--- config.mk ---
export PLATFORM = ihp-sg13g2
export DESIGN_NAME = jzjpcc_sram_lsu
export DESIGN_NICKNAME = d
export VERILOG_FILES = /design/src/rtl/jzjpcc_lsu_pkg.sv /design/src/rtl/jzjpcc_lsu_align.sv /design/src/rtl/jzjpcc_sram_lsu.sv
export SDC_FILE = /design/constraint.sdc
export NUM_CORES = 1
export LEC_CHECK = 0
export ABC_CLOCK_PERIOD_IN_PS = 1400
export BUFFER_PORTS_ARGS = -buffer_cell sg13g2_buf_2
export CELL_PAD_IN_SITES_DETAIL_PLACEMENT = 0
export CELL_PAD_IN_SITES_GLOBAL_PLACEMENT = 2
export CORE_MARGIN = 30
export CORE_UTILIZATION = 34
export DETAILED_ROUTE_END_ITERATION = 8
export GPL_TIMING_DRIVEN = 0
export PLACE_DENSITY_LB_ADDON = 0.1
export SYNTH_ARGS = -nofsm -noshare
export SYNTH_HDL_FRONTEND = slang
export SYNTH_SLANG_ARGS = --single-unit
--- constraint.sdc ---
create_clock -name clock -period 1.4 [get_ports clock]
set_clock_uncertainty 0.2 [all_clocks]
set_input_delay 0.14 -clock clock [delete_from_list [all_inputs] [get_ports clock]]
set_output_delay 0.14 -clock clock [all_outputs]
set_load 0.005 [all_outputs]
--- src/rtl/jzjpcc_lsu_pkg.sv ---
// jzjpcc_lsu_pkg: state encoding, funct3 codes and request legality for the SRAM load/store unit
package jzjpcc_lsu_pkg;
    typedef enum logic [1:0] {IDLE = 2'd0, LOAD = 2'd1, MERGE = 2'd2} lsu_state_t;
    localparam logic [2:0] F3_B  = 3'b000;
    localparam logic [2:0] F3_H  = 3'b001;
    localparam logic [2:0] F3_W  = 3'b010;
    localparam logic [2:0] F3_BU = 3'b100;
    localparam logic [2:0] F3_HU = 3'b101;
    // Unsigned variants exist only for loads; halves need even, words need word-aligned addresses.
    function automatic logic isLegal(input logic write, input logic [2:0] funct3, input logic [1:0] addr);
        case (funct3)
            F3_B:    isLegal = 1'b1;
            F3_H:    isLegal = !addr[0];
            F3_W:    isLegal = addr == 2'b00;
            F3_BU:   isLegal = !write;
            F3_HU:   isLegal = !write && !addr[0];
            default: isLegal = 1'b0;
        endcase
    endfunction
endpackage

--- src/rtl/jzjpcc_lsu_align.sv ---
// jzjpcc_lsu_align: byte-lane extraction/extension for loads and lane merge for sub-word stores
module jzjpcc_lsu_align
    import jzjpcc_lsu_pkg::*;
(
    input  logic [31:0] word_i,
    input  logic [31:0] data_i,
    input  logic [2:0]  funct3_i,
    input  logic [1:0]  offset_i,
    output logic [31:0] load_o,
    output logic [31:0] merge_o
);
    logic [4:0]  shamt_b;
    logic [4:0]  shamt_h;
    logic [7:0]  byte_sel;
    logic [15:0] half_sel;
    logic [31:0] lane_mask;
    logic [31:0] lane_data;
    always_comb begin
        shamt_b   = {offset_i, 3'b000};
        shamt_h   = {offset_i[1], 4'b0000};
        byte_sel  = 8'(word_i >> shamt_b);
        half_sel  = 16'(word_i >> shamt_h);
        load_o    = funct3_i == F3_B  ? {{24{byte_sel[7]}}, byte_sel} :
                    funct3_i == F3_BU ? {24'd0, byte_sel} :
                    funct3_i == F3_H  ? {{16{half_sel[15]}}, half_sel} :
                    funct3_i == F3_HU ? {16'd0, half_sel} : word_i;
        lane_mask = funct3_i[1:0] == 2'b00 ? 32'h0000_00FF << shamt_b :
                    funct3_i[1:0] == 2'b01 ? 32'h0000_FFFF << shamt_h : 32'hFFFF_FFFF;
        lane_data = funct3_i[1:0] == 2'b01 ? data_i << shamt_h : data_i << shamt_b;
        merge_o   = (word_i & ~lane_mask) | (lane_data & lane_mask);
    end
endmodule

--- src/rtl/jzjpcc_sram_lsu.sv ---
// jzjpcc_sram_lsu: load/store unit driving one word-wide SRAM port, with read-modify-write for SB/SH
module jzjpcc_sram_lsu
    import jzjpcc_lsu_pkg::*;
#(
    parameter int ADDR_WIDTH = 14
) (
    input  logic                  clock,
    input  logic                  reset,
    input  logic                  reqValid,
    output logic                  reqReady,
    input  logic                  reqWrite,
    input  logic [2:0]            reqFunct3,
    input  logic [31:0]           reqAddress,
    input  logic [31:0]           reqWriteData,
    output logic                  respValid,
    output logic [31:0]           respReadData,
    output logic                  respError,
    output logic [ADDR_WIDTH-1:0] sramAddress,
    output logic [31:0]           sramWriteData,
    output logic                  sramWriteEnable,
    input  logic [31:0]           sramReadData
);
    lsu_state_t            state_q, state_d;
    logic [2:0]            f3_q, f3_d;
    logic [1:0]            off_q, off_d;
    logic [31:0]           data_q, data_d;
    logic [ADDR_WIDTH-1:0] addr_q, addr_d;
    logic                  resp_valid_q, resp_valid_d;
    logic                  resp_error_q, resp_error_d;
    logic [31:0]           resp_data_q, resp_data_d;
    logic [ADDR_WIDTH-1:0] req_word_addr;
    logic                  accept;
    logic                  legal;
    logic                  is_sw;
    logic [31:0]           load_value;
    logic [31:0]           merged_word;
    logic                  unused_addr;

    assign req_word_addr = reqAddress[ADDR_WIDTH+1:2];
    assign unused_addr   = ^reqAddress[31:ADDR_WIDTH+2];
    assign accept        = reqValid && state_q == IDLE;
    assign legal         = isLegal(reqWrite, reqFunct3, reqAddress[1:0]);
    assign is_sw         = reqWrite && reqFunct3 == F3_W;

    jzjpcc_lsu_align u_align (
        .word_i   (sramReadData),
        .data_i   (data_q),
        .funct3_i (f3_q),
        .offset_i (off_q),
        .load_o   (load_value),
        .merge_o  (merged_word)
    );

    always_comb begin
        state_d      = state_q;
        f3_d         = f3_q;
        off_d        = off_q;
        data_d       = data_q;
        addr_d       = addr_q;
        resp_valid_d = 1'b0;
        resp_error_d = resp_error_q;
        resp_data_d  = resp_data_q;
        case (state_q)
            IDLE: if (accept) begin
                f3_d   = reqFunct3;
                off_d  = reqAddress[1:0];
                data_d = reqWriteData;
                addr_d = req_word_addr;
                if (!legal || is_sw) begin
                    resp_valid_d = 1'b1;
                    resp_error_d = !legal;
                    resp_data_d  = '0;
                end else begin
                    state_d = reqWrite ? MERGE : LOAD;
                end
            end
            LOAD: begin
                state_d      = IDLE;
                resp_valid_d = 1'b1;
                resp_error_d = 1'b0;
                resp_data_d  = load_value;
            end
            MERGE: begin
                state_d      = IDLE;
                resp_valid_d = 1'b1;
                resp_error_d = 1'b0;
                resp_data_d  = '0;
            end
            default: state_d = IDLE;
        endcase
    end

    // Reset suppresses the strobe combinationally so an aborted merge never reaches the array.
    always_comb begin
        reqReady        = state_q == IDLE;
        sramAddress     = state_q == IDLE ? req_word_addr : addr_q;
        sramWriteData   = state_q == MERGE ? merged_word : reqWriteData;
        sramWriteEnable = !reset && (state_q == MERGE || (accept && legal && is_sw));
    end

    always_ff @(posedge clock) begin
        if (reset) begin
            state_q      <= IDLE;
            resp_valid_q <= 1'b0;
            resp_error_q <= 1'b0;
            resp_data_q  <= '0;
        end else begin
            state_q      <= state_d;
            f3_q         <= f3_d;
            off_q        <= off_d;
            data_q       <= data_d;
            addr_q       <= addr_d;
            resp_valid_q <= resp_valid_d;
            resp_error_q <= resp_error_d;
            resp_data_q  <= resp_data_d;
        end
    end

    assign respValid    = resp_valid_q;
    assign respError    = resp_error_q;
    assign respReadData = resp_data_q;
endmodule

### After elaboration in Yosys (flattened, before gate mapping)

Cells that the tools add are included.

| storage, ports and cells | value |
|---|---|
| register bits | 87 |
| input port bits | 103 |
| output and inout bits | 82 |
| word-level logic and storage cells | 78 |

| cells by class | value |
|---|---|
| eq/ne operators | 12 |
| shift operators | 6 |
| muxes and demuxes | 20 |
| bitwise operators | 7 |
| reductions and logical operators | 25 |

Operators by type and width:

| cell | number |
|---|---|
| two-way mux 32 bit | 10 |
| one-hot mux 32 bit (3 select lines) | 1 |
| AND 32 bit | 2 |
| << shifter 32 x 5 -> 32 bit | 2 |
| inverter 32 bit | 1 |
| bitwise OR 32 bit | 1 |
| << shifter 16 x 5 -> 32 bit, first input constant | 1 |
| << shifter 8 x 5 -> 32 bit, first input constant | 1 |
| right shift 32 x 5 -> 16 bit | 1 |
| right shift 32 x 5 -> 8 bit | 1 |
| two-way mux 14 bit | 1 |
| equality test 3 bit, second input constant | 4 |
| AND reduction 3 bit | 3 |
| equality test 3 x 1 -> 1 bit, second input constant | 2 |
| logical AND 1 bit | 6 |
| zero test 2 bit | 3 |
| zero test 3 bit | 2 |
| one-hot mux 1 bit (5 select lines) | 1 |
| equality test 2 x 1 -> 1 bit, second input constant | 2 |
| zero test 1 bit | 4 |
| two-way mux 1 bit | 4 |
| != test 2 x 1 -> 1 bit, second input constant | 2 |
| one-hot mux 1 bit (2 select lines) | 2 |
| OR reduction 2 bit | 2 |
| other kinds (8) | 11 |

### Logic depth before layout (Yosys ltp)

Gate-level depths: netlist (run 1).

| depth | value |
|---|---|
| word-level depth | 8 |
| mapped depth | 8 |

### By module

Synthesis (run 1) repeated with hierarchy kept, for this count alone.

| second synthesis, totals | value |
|---|---|
| cell total of the unflattened synthesis | 538 |
| area, all modules | 9889.3 sq um |

Modules (own cells, without submodules):

| module | instances | cells an instance | area an instance (sq um) |
|---|---|---|---|
| jzjpcc_sram_lsu | 1 | 297 | 7226.7 |
| jzjpcc_lsu_align | 1 | 241 | 2662.6 |

### Worst setup path after synthesis (run 1)

Ideal clock, no wire load.

| path | value |
|---|---|
| path type | reg-to-reg |
| start point | reg state_q[0] |
| end point | reg resp_data_q[7], in the netlist respReadData[7] |
| library setup time | 117 ps |
| data arrival time | 854 ps |
| data required time | 1083 ps |
| path slack | 229 ps |
| cell stages (with the launch flop) | 8 |
| period minus slack after synthesis | 1171 ps |
| path through | dfrbpq_1 nand2b_1 buf_2 and2_1 buf_2 and4_1 buf_8 a21o_1 |

| on the way | value |
|---|---|
| word-level cells in the longest chain between the ends | 4 |
| elaborated cells between the ends (all ways) | 9 |
| classes of those cells | 4 x eq/ne; 1 x mux; 4 x reduce/logical |

Ends and longest elaborated chain:

| what | line | source |
|---|---|---|
| start, declared | jzjpcc_sram_lsu.sv:23 | `lsu_state_t state_q, state_d;` |
| start signal, assigned | jzjpcc_sram_lsu.sv:108 | `state_q <= state_d;` |
| zero test 2 bit | jzjpcc_sram_lsu.sv:41, jzjpcc_sram_lsu.sv:63 |  |
| logical AND 1 bit | jzjpcc_sram_lsu.sv:41 | `assign accept = reqValid && state_q == IDLE;` |
| != test 2 x 1 -> 1 bit (no line) | -- |  |
| AND reduction 3 bit (no line) | -- |  |
| end signal, assigned | jzjpcc_sram_lsu.sv:115 | `resp_data_q <= resp_data_d;` |
| end, declared | jzjpcc_sram_lsu.sv:30 | `logic [31:0] resp_data_q, resp_data_d;` |

Several ways; a longest one is shown, not always the timed one.
A chain may end at the register's enable or synchronous reset.

### Final worst setup path (run 1)

| path | value |
|---|---|
| start point | reg off_q[1] |
| end point | out sramWriteData[31] |

| on the way | value |
|---|---|
| word-level cells in the longest chain between the ends | 7 |
| elaborated cells between the ends (all ways) | 12 |
| classes of those cells | 4 x shift; 4 x mux; 4 x bitwise |

Ends and longest elaborated chain:

| what | line | source |
|---|---|---|
| start, declared | jzjpcc_sram_lsu.sv:25 | `logic [1:0] off_q, off_d;` |
| start signal, assigned | jzjpcc_sram_lsu.sv:110 | `off_q <= off_d;` |
| << shifter 16 x 5 -> 32 bit | jzjpcc_lsu_align.sv:28 | `funct3_i[1:0] == 2'b01 ? 32'h0000_FFFF << shamt_h : 32'hFFFF_FFFF;` |
| two-way mux 32 bit | jzjpcc_lsu_align.sv:28 |  |
| two-way mux 32 bit | jzjpcc_lsu_align.sv:27 | `lane_mask = funct3_i[1:0] == 2'b00 ? 32'h0000_00FF << shamt_b :` |
| inverter 32 bit | jzjpcc_lsu_align.sv:30 | `merge_o = (word_i & ~lane_mask) \| (lane_data & lane_mask);` |
| AND 32 bit | jzjpcc_lsu_align.sv:30 |  |
| bitwise OR 32 bit * | jzjpcc_lsu_align.sv:30 |  |
| two-way mux 32 bit * | jzjpcc_sram_lsu.sv:97 | `sramWriteData = state_q == MERGE ? merged_word : reqWriteData;` |
| end, declared | jzjpcc_sram_lsu.sv:19 | `output logic [31:0] sramWriteData,` |

Mark *: on every way between the ends. The rest lies on a longest branch, timed or not.

==> out/metrics.sh, run 1 <==
POWER.DENSITY_nW_PER_UM2=518
SYNTH_MOST_COMMON_CELL='sg13g2_dfrbpq_1'
FINAL_LAYOUT_SIZE_SUFFIX_GT1_SHARE_PCT=33.2
DRV_FANOUT=1
FF2FF_PATH_DEPTH=10
SYNTH_CELL_TYPES=37
FLOORPLAN.CORE_AREA_UM2=31600
POWER.LEAKAGE_nW=1050
CLOCKROOTBUFFER='sg13g2_buf_8'
H_TREE_LEVEL_COUNT=4
IOS=185
DRT_PRE_ANTENNA_ITERS=5
AVGROUTEDWIREPERCELL_UM=34.6
POSTSYNTHREGISTERBITS=87
WORSTHOLDPATHCELLS=5
POST-DP-HPWL_UM=30900
MAXCAPVIOLCOUNT=0
TIMING.CRITICAL_PATH.TO_TYPE='output pin'
OUTCOME='complete, but fails checks'
CLK_PIN_SLEW_WORST_PATHS_NS=0.03
VIOLATED_CHECKS='fanout limit, setup timing'
GRT_MAX_DEGREE=17
SYNTH.TOP_CELLS.BY_AREA='sg13g2_dfrbpq_1 (40%), sg13g2_mux2_1 (11%), sg13g2_o21ai_1 (5.0%), sg13g2_nand2_1 (4.0%), sg13g2_nand4_1 (4.0%)'
DIE-HEIGHT_UM=238
FMAX_MHz=543
CRIT_TYPE='reg2out'
CRITPATHLAUNCHTYPE='register'
DRT-TOTAL-WL_UM=38900
YOSYSWARNINGS=1
FINAL_MAX_SLEW_VIOL_COUNT=0
DESIGN.DIE.AREA_UM2=56700
DRT_ITER0_DRC=421
WORST_SLEW_PIN_SLEW_NS=0.274
DRC_ERRORS=0
FINAL_HOLD_VIOL_COUNT=0
ANTENNA_FOUND_INITIAL=0
CRIT_PATH_MAX_FANOUT=8
FINISH.INSTANCE_AREA_UM2=17400
AREA.GROWTH.SYNTH_TO_FINAL_PCT=61.2
TOTALNEGATIVESETUPSLACK_NS=-12.22
MAX-SLEW-MARGIN-REL_PCT=89.1
LAYOUTNONFILLERINSTCOUNT=1124
STARTPOINT_OF_THE_TIGHTEST_HOLD_CHECK_PATH='reqFunct3[1]'
WORST_PATH_REQUIRED_TIME_NS=1.06
GRT_UTIL_ALL_LAYERS_PCT=8.80
COUNT_OF_ANTENNA_DIODES_IN_THE_LAYOUT=0
WELL_TAPS=0
SYNTH_TOP_CELLS_BY_COUNT='sg13g2_dfrbpq_1 (87), sg13g2_mux2_1 (63), sg13g2_nand2_1 (60)'
SYNTHESIZED_AREA_PER_CELL_UM2=16.0
TIMING.FINAL.CRIT_SHARE_PCT=132
DIE-WIDTH_UM=238
CTS_INSERTED_BUFFERS=17
CRITICAL_PATH.REG2REG.STARTPOINT='off_q[1]'
INITIAL_UTILIZATION_PCT=34.2
ANTENNA_LEFT=0
POWER.IR.VDD_WORST_V=0.00848
GP_CONGESTION=0.565
YOSYS.AREA.TOP_TYPE_SHARE_PCT=39.6
HOLD_PATH.CLASS='in2reg'
REG2REG_TO='respReadData[26]'
DETAIL_ROUTE.VIAS_PER_CELL=5.99
FIN_WS_NS=-0.442
FINAL.FILL_COUNT=1731
FINALWORSTPATHREQUIREDPERIOD_NS=1.84
SETUP_VIOL=54
PLACEMENTROWS=47
GRT_PASS1_VIAS=7051
GRT_FIRST_PASS_WIRELENGTH_UM=55100
MULTIINPUTGATEAREA_UM2=5700
SYNTH_FLOP_CELL='sg13g2_dfrbpq_1'
NUMCLOCKSINKS=87
CLKLATENCYLATEPIN_NS=0.30
YOSYSTOPAREACELL='sg13g2_dfrbpq_1'
SYN_AREA_UM2=10800
DETAILED_PLACE.AREA_UM2=13300
POST_SYNTH_INST_COUNT=672
CLOCKBUFFERDEPTH=2
HOLD_PATH_END='respError'
CTS_TREE='done'
NUMPLACEDINSTANCES=980
DR_TOTAL_VIAS=6732
REGTOREGSETUPSLACK_NS=-0.07
PLACEMENT.IO_BUFFERS=167
FF_LATCH_AREA_UM2=4270
GRT_SETUP_UNREPAIRED='true'
GRT_OVERFLOW_TOTAL=0
SHARE_OF_THE_YOSYS_CHIP_AREA_BELONGING_TO_REGISTERS_PCT=39.6
ARRIVAL_NS=1.50
FINAL_NET_COUNT=1220
cells in the final DEF, fill, tap and decap left out, types with 2 or more instances in the layout:
| master | instances |
|---|---|
| sg13g2_dfrbpq_1 | 82 |
| sg13g2_buf_2 | 201 |
| sg13g2_nand2_1 | 56 |
| sg13g2_nor2b_1 | 32 |
| sg13g2_inv_4 | 3 |
| sg13g2_nand3b_1 | 4 |
| sg13g2_a221oi_1 | 25 |
| sg13g2_and2_1 | 26 |
| sg13g2_nand2b_1 | 18 |
| sg13g2_nand2_2 | 4 |
| sg13g2_buf_16 | 40 |
| sg13g2_dlygate4sd2_1 | 4 |
| sg13g2_buf_1 | 39 |
| sg13g2_nand3_1 | 4 |
| sg13g2_nand4_1 | 40 |
| sg13g2_mux2_1 | 63 |
| sg13g2_o21ai_1 | 59 |
| sg13g2_nor2b_2 | 2 |
| sg13g2_inv_1 | 30 |
| sg13g2_a21oi_1 | 30 |
| sg13g2_nor2_2 | 2 |
| sg13g2_tiehi | 87 |
| sg13g2_buf_8 | 39 |
| sg13g2_dfrbpq_2 | 5 |
| sg13g2_nand2b_2 | 5 |
| sg13g2_buf_4 | 30 |
| sg13g2_and3_1 | 15 |
| sg13g2_a21o_1 | 13 |
| sg13g2_a21oi_2 | 19 |
| sg13g2_nor4_2 | 18 |
| sg13g2_nor2_1 | 11 |
| sg13g2_a22oi_1 | 32 |
| sg13g2_dlygate4sd3_1 | 74 |
| sg13g2_nor3_2 | 2 |
logic make-up (layout without fill, tap and decap cells):
| group | Yosys count | count (layout) | synth area share [%] |
|---|---|---|---|
| AO/OA/AOI/OAI | 179 | 179 | 17.7 |
| buffers and inverters | 96 | 462 | 10.2 |
| flip-flops | 87 | 87 | 39.6 |
| multiplexers | 64 | 64 | 11.0 |
| other | 1 | 87 | 0.0674 |
| AND/OR/NAND/NOR | 245 | 245 | 21.6 |
how the worst max path moves through the flow:
stage                          start                 to  slack (ns)  cells past startpoint
after floorplan           state_q[0]    respReadData[7]        0.23                      7
after global placement       f3_q[0]  sramWriteData[30]       -0.15                      7
after detailed placement       reset          data_q[4]       -0.67                      9
after CTS                   off_q[1]  sramWriteData[31]       -0.50                     10
after global routing        off_q[1]  sramWriteData[28]       -0.51                     10
final                       off_q[1]  sramWriteData[31]       -0.44                      9
sequential cells by signal, summed over array words and instances, names as in the netlist:
name,count
respError,1
data_q,32
addr_q,14
respValid,1
off_q,2
state_q,2
respReadData,32
f3_q,3
critical path, stage by stage, from the launching register on:
cell,delay (ns)
sg13g2_dfrbpq_2,0.21
sg13g2_buf_16,0.08
sg13g2_buf_16,0.07
sg13g2_buf_8,0.07
sg13g2_buf_16,0.07
sg13g2_nand2_2,0.06
sg13g2_a221oi_1,0.27
sg13g2_nor2_1,0.08
sg13g2_o21ai_1,0.17
sg13g2_buf_2,0.13
cell type report:
cell class	count	area share (%)
buffer	64	7.03
clock buffer	17	4.32
clock inverter	9	0.282
inverter	25	0.888
multi-input combinational	488	32.8
sequential	87	24.6
tie	87	3.64
timing repair buffer	347	26.4
report_power, final:
group / switching [W] / internal [W] / total (W)
registers: 0.000128 / 0.00367 / 0.00380
clock network: 0.000871 / 0.00173 / 0.00260
logic: 0.00113 / 0.00146 / 0.00259
per-layer routing:
metal,track usage [%],wire length [µm]
Metal5,0,23
Metal4,0.333,1800
Metal3,14.9,18000
Metal2,20.6,19100
per-stage QoR:
step           worst slack (ns)  utilization, %  total power (W)  hold slack (ns)
2_1_floorplan             0.229               -          0.00487         -0.00128
3_3_place_gp             -0.147            40.9          0.00542           0.0866
3_5_place_dp             -0.668            42.2          0.00552           0.0925
4_1_cts                  -0.502            52.2          0.00866          0.00878
5_1_grt                  -0.508            55.0          0.00933           0.0121
6_report                 -0.442            55.0          0.00899           0.0117
timing repair:
action                     4_1_cts  5_1_grt
hold endpoints to repair        77        1
pin swaps                       58       57
setup buffers                   22       25
resized for setup              129      109
setup endpoints to repair      126       79
hold buffers                    79        1
Note: power is estimated with default switching activity, not from simulation.
==> inputs of run 2 (changes only) <==
--- a/config.mk
+++ b/config.mk
@@ -5,12 +5,14 @@
 export SDC_FILE = /design/constraint.sdc
 export NUM_CORES = 1
 export LEC_CHECK = 0
+export ABC_AREA = 1
 export ABC_CLOCK_PERIOD_IN_PS = 1400
 export BUFFER_PORTS_ARGS = -buffer_cell sg13g2_buf_2
+export CAP_MARGIN = 15
 export CELL_PAD_IN_SITES_DETAIL_PLACEMENT = 0
 export CELL_PAD_IN_SITES_GLOBAL_PLACEMENT = 2
 export CORE_MARGIN = 30
-export CORE_UTILIZATION = 34
+export CORE_UTILIZATION = 32
 export DETAILED_ROUTE_END_ITERATION = 8
 export GPL_TIMING_DRIVEN = 0
 export PLACE_DENSITY_LB_ADDON = 0.1
==> out/metrics.sh, run 2 <==
OUTCOME='complete, but fails checks'
VIOLATED_CHECKS='hold timing, fanout limit, setup timing'
FINAL_LAYOUT_SIZE_SUFFIX_GT1_SHARE_PCT=33.3  # +0.067 points
ANTENNA_FOUND_INITIAL=0  # unchanged
REG2REG_TO='respReadData[28]'
STARTPOINT_OF_THE_TIGHTEST_HOLD_CHECK_PATH='sramReadData[10]'
DRT-TOTAL-WL_UM=38200  # -1.8%
CRITPATHLAUNCHTYPE='register'
WORST_PATH_REQUIRED_TIME_NS=1.06  # about the same
METAL3_LAYER_WIRE_LENGTH_IN_THE_ROUTED_DESIGN_UM=19000  # +5.5%
FINALWORSTPATHREQUIREDPERIOD_NS=1.84  # -0.000780 ns
WORST_SLEW_PIN_SLEW_NS=0.260  # -0.0143 ns
MAXUSEDROUTINGLAYER='Metal5'
COUNT_OF_ANTENNA_DIODES_IN_THE_LAYOUT=0  # unchanged
POST_SYNTH_INST_COUNT=778  # +16%
YOSYSTOPAREACELL='sg13g2_dfrbpq_1'
YOSYS.AREA.TOP_TYPE_SHARE_PCT=41.4  # +1.8 points
HOLD_PATH_END='respReadData[10]'
PLACEMENTROWS=47  # unchanged
ANTENNA_LEFT=0  # unchanged
WORSTHOLDPATHCELLS=5  # unchanged
POWER.DENSITY_nW_PER_UM2=517  # -0.12%
GRT_OVERFLOW_TOTAL=0  # unchanged
DETAIL_ROUTE.VIAS_PER_CELL=5.36  # -11%
DRC_ERRORS=0  # unchanged
CRIT_PATH_MAX_FANOUT=5  # -3
FF2FF_PATH_DEPTH=12  # +2
POSTSYNTHREGISTERBITS=87  # unchanged
REGTOREGSETUPSLACK_NS=0.01  # +0.08 ns
PLACEMENT.IO_BUFFERS=167  # unchanged
LAYOUT.CELLS.MOST_COMMON='sg13g2_buf_2'
CELL_WITH_THE_LARGEST_STAGE_DELAY_ON_THE_WORST_PATH='sg13g2_dfrbpq_2'
PNR_TOTAL_POWER_W=0.00873  # -2.9%
MAX-SLEW-MARGIN-REL_PCT=89.6  # +0.57 points
FINISH.UTILIZATION_PCT=53.1  # -2.0 points
SYNTH_CELL_TYPES=26  # -30%
SETUP_VIOL=76  # +41%
METAL4ROUTEDLENGTH_UM=961  # -47%
SYNTH_FLOP_CELL='sg13g2_dfrbpq_1'
FLOORPLAN.CORE_AREA_UM2=31800  # +0.81%
ARRIVAL_NS=1.50  # about the same
WIRELENGTH_METAL2_UM=18200  # -4.7%
TOTALNEGATIVESETUPSLACK_NS=-13.09  # -0.876 ns
WORST_HOLD_SLACK_NS=-0.00281  # -0.0145 ns
LAYOUTNONFILLERINSTCOUNT=1236  # +10%
GP_CONGESTION=0.563  # -0.25%
GRT_SETUP_UNREPAIRED='true'
FINAL_HOLD_VIOL_COUNT=2  # +2
GRT_PASS1_VIAS=7189  # +2.0%
CRIT_TYPE='reg2out'
NUMCLOCKSINKS=87  # unchanged
H_TREE_LEVEL_COUNT=4  # unchanged
CPMOSTUSEDCELL='sg13g2_buf_16'
FINAL_MAX_SLEW_VIOL_COUNT=0  # unchanged
SYNTH.TOP_CELLS.BY_AREA='sg13g2_dfrbpq_1 (41%), sg13g2_nand2_1 (12%), sg13g2_a21oi_1 (8.6%), sg13g2_o21ai_1 (6.9%), sg13g2_nand3_1 (6.5%)'
HOLD_PATH.CLASS='in2reg'
YOSYSWARNINGS=1  # unchanged
TIMING.FINAL.CRIT_SHARE_PCT=132  # about the same
GRT_FIRST_PASS_WIRELENGTH_UM=55100  # about the same
SYNTH_MOST_COMMON_CELL='sg13g2_nand2_1'
DR_TOTAL_VIAS=6625  # -1.6%
POWER.IR.VDD_WORST_V=0.00858  # +1.2%
DRT_ITER0_DRC=267  # -37%
SYNTH_TOP_CELLS_BY_COUNT='sg13g2_nand2_1 (167), sg13g2_a21oi_1 (98), sg13g2_dfrbpq_1 (87)'
AVGROUTEDWIREPERCELL_UM=30.9  # -11%
DESIGN.DIE.AREA_UM2=57300  # +1.2%
CLOCKROOTBUFFER='sg13g2_buf_8'
POST-DP-HPWL_UM=30600  # -0.90%
FIN_WS_NS=-0.441  # +0.000780 ns
SHARE_OF_THE_YOSYS_CHIP_AREA_BELONGING_TO_REGISTERS_PCT=41.4  # +1.8 points
DIE-WIDTH_UM=239  # +0.60%
CP_CELL_SEQUENCE='inv_8 > nand2_2 > nand2_2 > buf_8 > buf_16 > buf_16 > buf_16 > o21ai_1 > o21ai_1 > nand2_1 > a21oi_2 > buf_2'
MAXCAPVIOLCOUNT=0  # unchanged
DRT_PRE_ANTENNA_ITERS=4  # -1
GRT_MAX_DEGREE=17  # unchanged
FMAX_MHz=543  # about the same
WELL_TAPS=0  # unchanged
MOSTFREQUENTLAYOUTCELLS='sg13g2_buf_2 (193), sg13g2_nand2_1 (129), sg13g2_tiehi (87)'
FINAL_NET_COUNT=1332  # +9.2%
DIE-HEIGHT_UM=239  # +0.60%
FINAL.FILL_COUNT=1927  # +11%
SYN_AREA_UM2=10300  # -4.4%
SYNTHESIZED_AREA_PER_CELL_UM2=13.2  # -17%
CRITICAL_PATH.REG2REG.STARTPOINT='off_q[1]'
CLKLATENCYLATEPIN_NS=0.30  # about the same
CP_PEAK_STAGE_DELAY_NS=0.23  # -0.04 ns
GRT_UTIL_ALL_LAYERS_PCT=8.76  # -0.040 points
AREA.GROWTH.SYNTH_TO_FINAL_PCT=63.8
DRV_FANOUT=1  # unchanged
IOS=185  # unchanged
CTS_INSERTED_BUFFERS=17  # unchanged
CTS_TREE='done'
NUMPLACEDINSTANCES=1087  # +11%
INITIAL_UTILIZATION_PCT=32.4  # -1.8 points
CLOCKBUFFERDEPTH=2  # unchanged
POWER.LEAKAGE_nW=1060  # +0.93%
CLK_PIN_SLEW_WORST_PATHS_NS=0.03  # about the same
TIMING.CRITICAL_PATH.TO_TYPE='output pin'
-- run 2: changes by cell type in the layout (fill, tap and decap cells not counted), moves of 19 or more --
cell and change:
sg13g2_a21oi_1 +37, sg13g2_nand4_1 -40, sg13g2_a221oi_1 -25, sg13g2_and2_1 -26, sg13g2_nor2b_1 -29, sg13g2_o21ai_1 +19
sg13g2_mux2_1 -56, sg13g2_nand2_2 +39, sg13g2_nor2_2 +24, sg13g2_nand3_1 +70, sg13g2_nand2_1 +73, sg13g2_inv_1 +40
-- run 2: worst max path at each step --
stage | to | startpoint
floorplan | sramWriteData[13] | off_q[1]
global placement | sramWriteData[12] | off_q[1]
detailed placement | sramWriteData[30] | f3_q[1]
CTS | sramWriteData[30] | f3_q[1]
global route | sramWriteData[20] | f3_q[1]
finish | sramWriteData[30] | f3_q[1]
-- run 2: worst max-delay path: cells and delay by family (launching register included) --
kind / cells / cell delay (ns)
simple gates: 3 / 0.19
flops: 1 / 0.23
buf+inv: 6 / 0.45
compound gates: 3 / 0.33
-- run 2: kinds of logic after synthesis --
group,synth area share (%)
buffers and inverters,11.5
and+or+nand+nor,26.8
AOI/OAI and AO/OA,19.0
muxes,1.23
other,0.0704
DFF,41.4
-- run 2: area by class of cell --
cell class / count / area [µm²] / share of cell area [%]
plain buffers: 58 / 958 / 5.67
clock buffers: 17 / 749 / 4.44
clock inverters: 9 / 49.0 / 0.290
inverters: 71 / 448 / 2.65
multi-input cells: 559 / 5260 / 31.1
flip-flops and latches: 87 / 4270 / 25.3
tie cells: 87 / 631 / 3.74
repair buffers: 348 / 4520 / 26.8
-- run 2: metrics by stage --
stage	setup slack, ns	hold slack, ns	area, µm²
2_1_floorplan	0.146	-0.00415	10900
3_3_place_gp	-0.216	0.0770	12400
3_5_place_dp	-0.811	0.0791	12900
4_1_cts	-0.562	-0.0115	16200
5_1_grt	-0.509	0.000967	16900
6_report	-0.441	-0.00281	16900
-- run 2: repair_timing --
item                                   CTS  global route
gates resized for setup                155           113
pin swaps                               35            48
endpoints found under the hold margin   78            10
hold buffers                            79             6
setup endpoints to repair              122           128
setup buffers                           38            15
-- run 2: power by group --
| group | internal [W] | total, W | switching [W] |
|---|---|---|---|
| clock | 0.00173 | 0.00260 | 0.000871 |
| sequential | 0.00364 | 0.00374 | 0.000108 |
| combinational | 0.00126 | 0.00238 | 0.00112 |
| total | 0.00663 | 0.00873 | 0.00210 |
-- run 2: metal layers --
metal / vias up / GRT usage [%]
Metal1: 3470 / -
Metal2: 3017 / 19.4
Metal3: 136 / 15.8
Metal4: 2 / 0.203
Metal5: - / 0
==> inputs of run 3 (changes only) <==
--- a/config.mk
+++ b/config.mk
@@ -11,7 +11,7 @@
 export CAP_MARGIN = 15
 export CELL_PAD_IN_SITES_DETAIL_PLACEMENT = 0
 export CELL_PAD_IN_SITES_GLOBAL_PLACEMENT = 2
-export CORE_MARGIN = 30
+export CORE_MARGIN = 18
 export CORE_UTILIZATION = 32
 export DETAILED_ROUTE_END_ITERATION = 8
 export GPL_TIMING_DRIVEN = 0
==> out/metrics.sh, run 3 (synthesized netlist as in run 2, its figures left out) <==
NUMCLOCKSINKS=87  # unchanged
POWER.DENSITY_nW_PER_UM2=508  # -1.7%
GRT_PASS1_VIAS=7272  # +1.2%
ANTENNA_LEFT=0  # unchanged
DR_TOTAL_VIAS=6799  # +2.6%
GP_CONGESTION=0.552  # -2.0%
CLOCKROOTBUFFER='sg13g2_buf_8'
FINAL_LAYOUT_SIZE_SUFFIX_GT1_SHARE_PCT=35.5  # +2.2 points
H_TREE_LEVEL_COUNT=4  # unchanged
POST-DP-HPWL_UM=28600  # -6.7%
WORST_SLEW_PIN_SLEW_NS=0.248  # -0.0119 ns
VIOLATED_CHECKS='fanout limit, setup timing'
MAX-SLEW-MARGIN-REL_PCT=90.1  # +0.47 points
FLOORPLAN.CORE_AREA_UM2=31800  # unchanged
DRT_ITER0_DRC=316  # +18%
WELL_TAPS=0  # unchanged
POWER.LEAKAGE_nW=1040  # -1.7%
ANTENNA_FOUND_INITIAL=0  # unchanged
CP_CELL_SEQUENCE='buf_2 > a21oi_2 > inv_4 > buf_8 > nor2b_2 > buf_16 > nor2_2 > buf_1 > nand3_1 > a22oi_1 > buf_2'
FMAX_MHz=550  # +1.2%
GRT_MAX_DEGREE=17  # unchanged
FINAL_HOLD_VIOL_COUNT=0  # -2
DESIGN.DIE.AREA_UM2=46400  # -19%
FINAL_NET_COUNT=1358  # +2.0%
CLOCKBUFFERDEPTH=2  # unchanged
OUTCOME='complete, but fails checks'
SETUP_VIOL=71  # -6.6%
IOS=185  # unchanged
DRC_ERRORS=0  # unchanged
DIE-HEIGHT_UM=215  # -10%
HOLD_PATH.CLASS='in2reg'
AREA.GROWTH.SYNTH_TO_FINAL_PCT=68.8
TIMING.FINAL.CRIT_SHARE_PCT=130  # -1.5 points
CRIT_PATH_MAX_FANOUT=7  # +2
CRITPATHLAUNCHTYPE='register'
POWER.IR.VDD_WORST_V=0.0178  # +110%
GRT_OVERFLOW_TOTAL=0  # unchanged
CRIT_TYPE='reg2out'
GRT_SETUP_UNREPAIRED='true'
DRT_PRE_ANTENNA_ITERS=5  # +1
LAYOUTNONFILLERINSTCOUNT=1262  # +2.1%
FINALWORSTPATHREQUIREDPERIOD_NS=1.82  # -0.0216 ns
NUMPLACEDINSTANCES=1087  # unchanged
FIN_WS_NS=-0.420  # +0.0216 ns
WORST_PATH_REQUIRED_TIME_NS=1.06  # about the same
INITIAL_UTILIZATION_PCT=32.4  # unchanged
CPMOSTUSEDCELL='sg13g2_buf_2'
TIMING.CRITICAL_PATH.TO_TYPE='output pin'
LAYOUT.CELLS.MOST_COMMON='sg13g2_buf_2'
CP_PEAK_STAGE_DELAY_NS=0.22  # about the same
GRT_FIRST_PASS_WIRELENGTH_UM=52700  # -4.4%
MOSTFREQUENTLAYOUTCELLS='sg13g2_buf_2 (194), sg13g2_nand2_1 (106), sg13g2_tiehi (87)'
AVGROUTEDWIREPERCELL_UM=28.9  # -6.4%
CTS_INSERTED_BUFFERS=17  # unchanged
PNR_TOTAL_POWER_W=0.00884  # +1.3%
DRV_FANOUT=1  # unchanged
GRT_UTIL_ALL_LAYERS_PCT=10.4  # +1.6 points
MAXCAPVIOLCOUNT=0  # unchanged
ARRIVAL_NS=1.48  # -0.02 ns
FINAL_MAX_SLEW_VIOL_COUNT=0  # unchanged
DIE-WIDTH_UM=215  # -10%
DETAIL_ROUTE.VIAS_PER_CELL=5.39  # +0.51%
CLK_PIN_SLEW_WORST_PATHS_NS=0.03  # about the same
COUNT_OF_ANTENNA_DIODES_IN_THE_LAYOUT=0  # unchanged
CTS_TREE='done'
PLACEMENTROWS=47  # unchanged
CELL_WITH_THE_LARGEST_STAGE_DELAY_ON_THE_WORST_PATH='sg13g2_dfrbpq_2'
CLKLATENCYLATEPIN_NS=0.30  # about the same
PLACEMENT.IO_BUFFERS=167  # unchanged
DRT-TOTAL-WL_UM=36500  # -4.5%
-- run 3: cell count changes in the layout (fill, tap and decap cells not counted), sizes merged --
cell / change
buf: +22
dlygate4sd3: +3
dlygate4sd2: +1
-- run 3: cell type report --
type,instances,area (µm²)
plain buffers,58,1020
clock buffers,17,749
clock inverters,9,49.0
fillers,1870,14400
inverters,71,448
multi-input cells,559,5390
flip-flops and latches,87,4270
tie cells,87,631
repair buffers,374,4830
-- run 3: path summary, 6_finish.rpt --
kind,from,end,slack [ns],cells after the start
worst min-delay path,reqFunct3[0],state_q[0],0.003,6
worst max-delay path,f3_q[1],sramWriteData[9],-0.42,11
worst max register to register,f3_q[1],respReadData[1],-0.08,13
worst min register to register,addr_q[5],addr_q[5],0.09,2
-- run 3: metrics by stage --
stage	cell area, µm²	utilization [%]	setup WS [ns]	TNS, ns	hold WS [ns]
global route	17400	54.7	-0.503	-20.61	0.00249
global placement	12400	39.1	-0.223	-4.34	0.0780
detailed placement	12900	40.4	-0.789	-41.86	0.0833
finish	17400	54.7	-0.420	-12.72	0.00309
CTS	16500	51.7	-0.517	-36.84	-0.00992
floorplan	10900	-	0.146	0	-0.00415
-- run 3: worst max-delay path, delay by kind of cell (launching register included) --
family,cells,cell delay (ns)
AO/OA/AOI/OAI,2,0.19
flip-flops,1,0.22
buffers and inverters,6,0.55
AND/OR/NAND/NOR,3,0.24
-- run 3: where the power goes --
| group | switching (W) | internal (W) |
|---|---|---|
| clock | 0.000858 | 0.00173 |
| combinational | 0.00117 | 0.00134 |
| sequential | 0.000108 | 0.00364 |
-- run 3: metal layers --
layer   global-route usage, %  wire [µm]  up-vias
Metal2                   22.9      17300     3112
Metal3                   18.6      17900      152
Metal5                      0         26        -
Metal4                  0.476       1290        9
Metal1                      -          -     3526
-- run 3: what timing repair did --
action	in CTS	in global routing
setup endpoints to repair	123	132
hold buffers	83	7
setup buffers	50	28
pin swaps	39	67
gates resized for setup	174	150
hold endpoints to repair	81	12
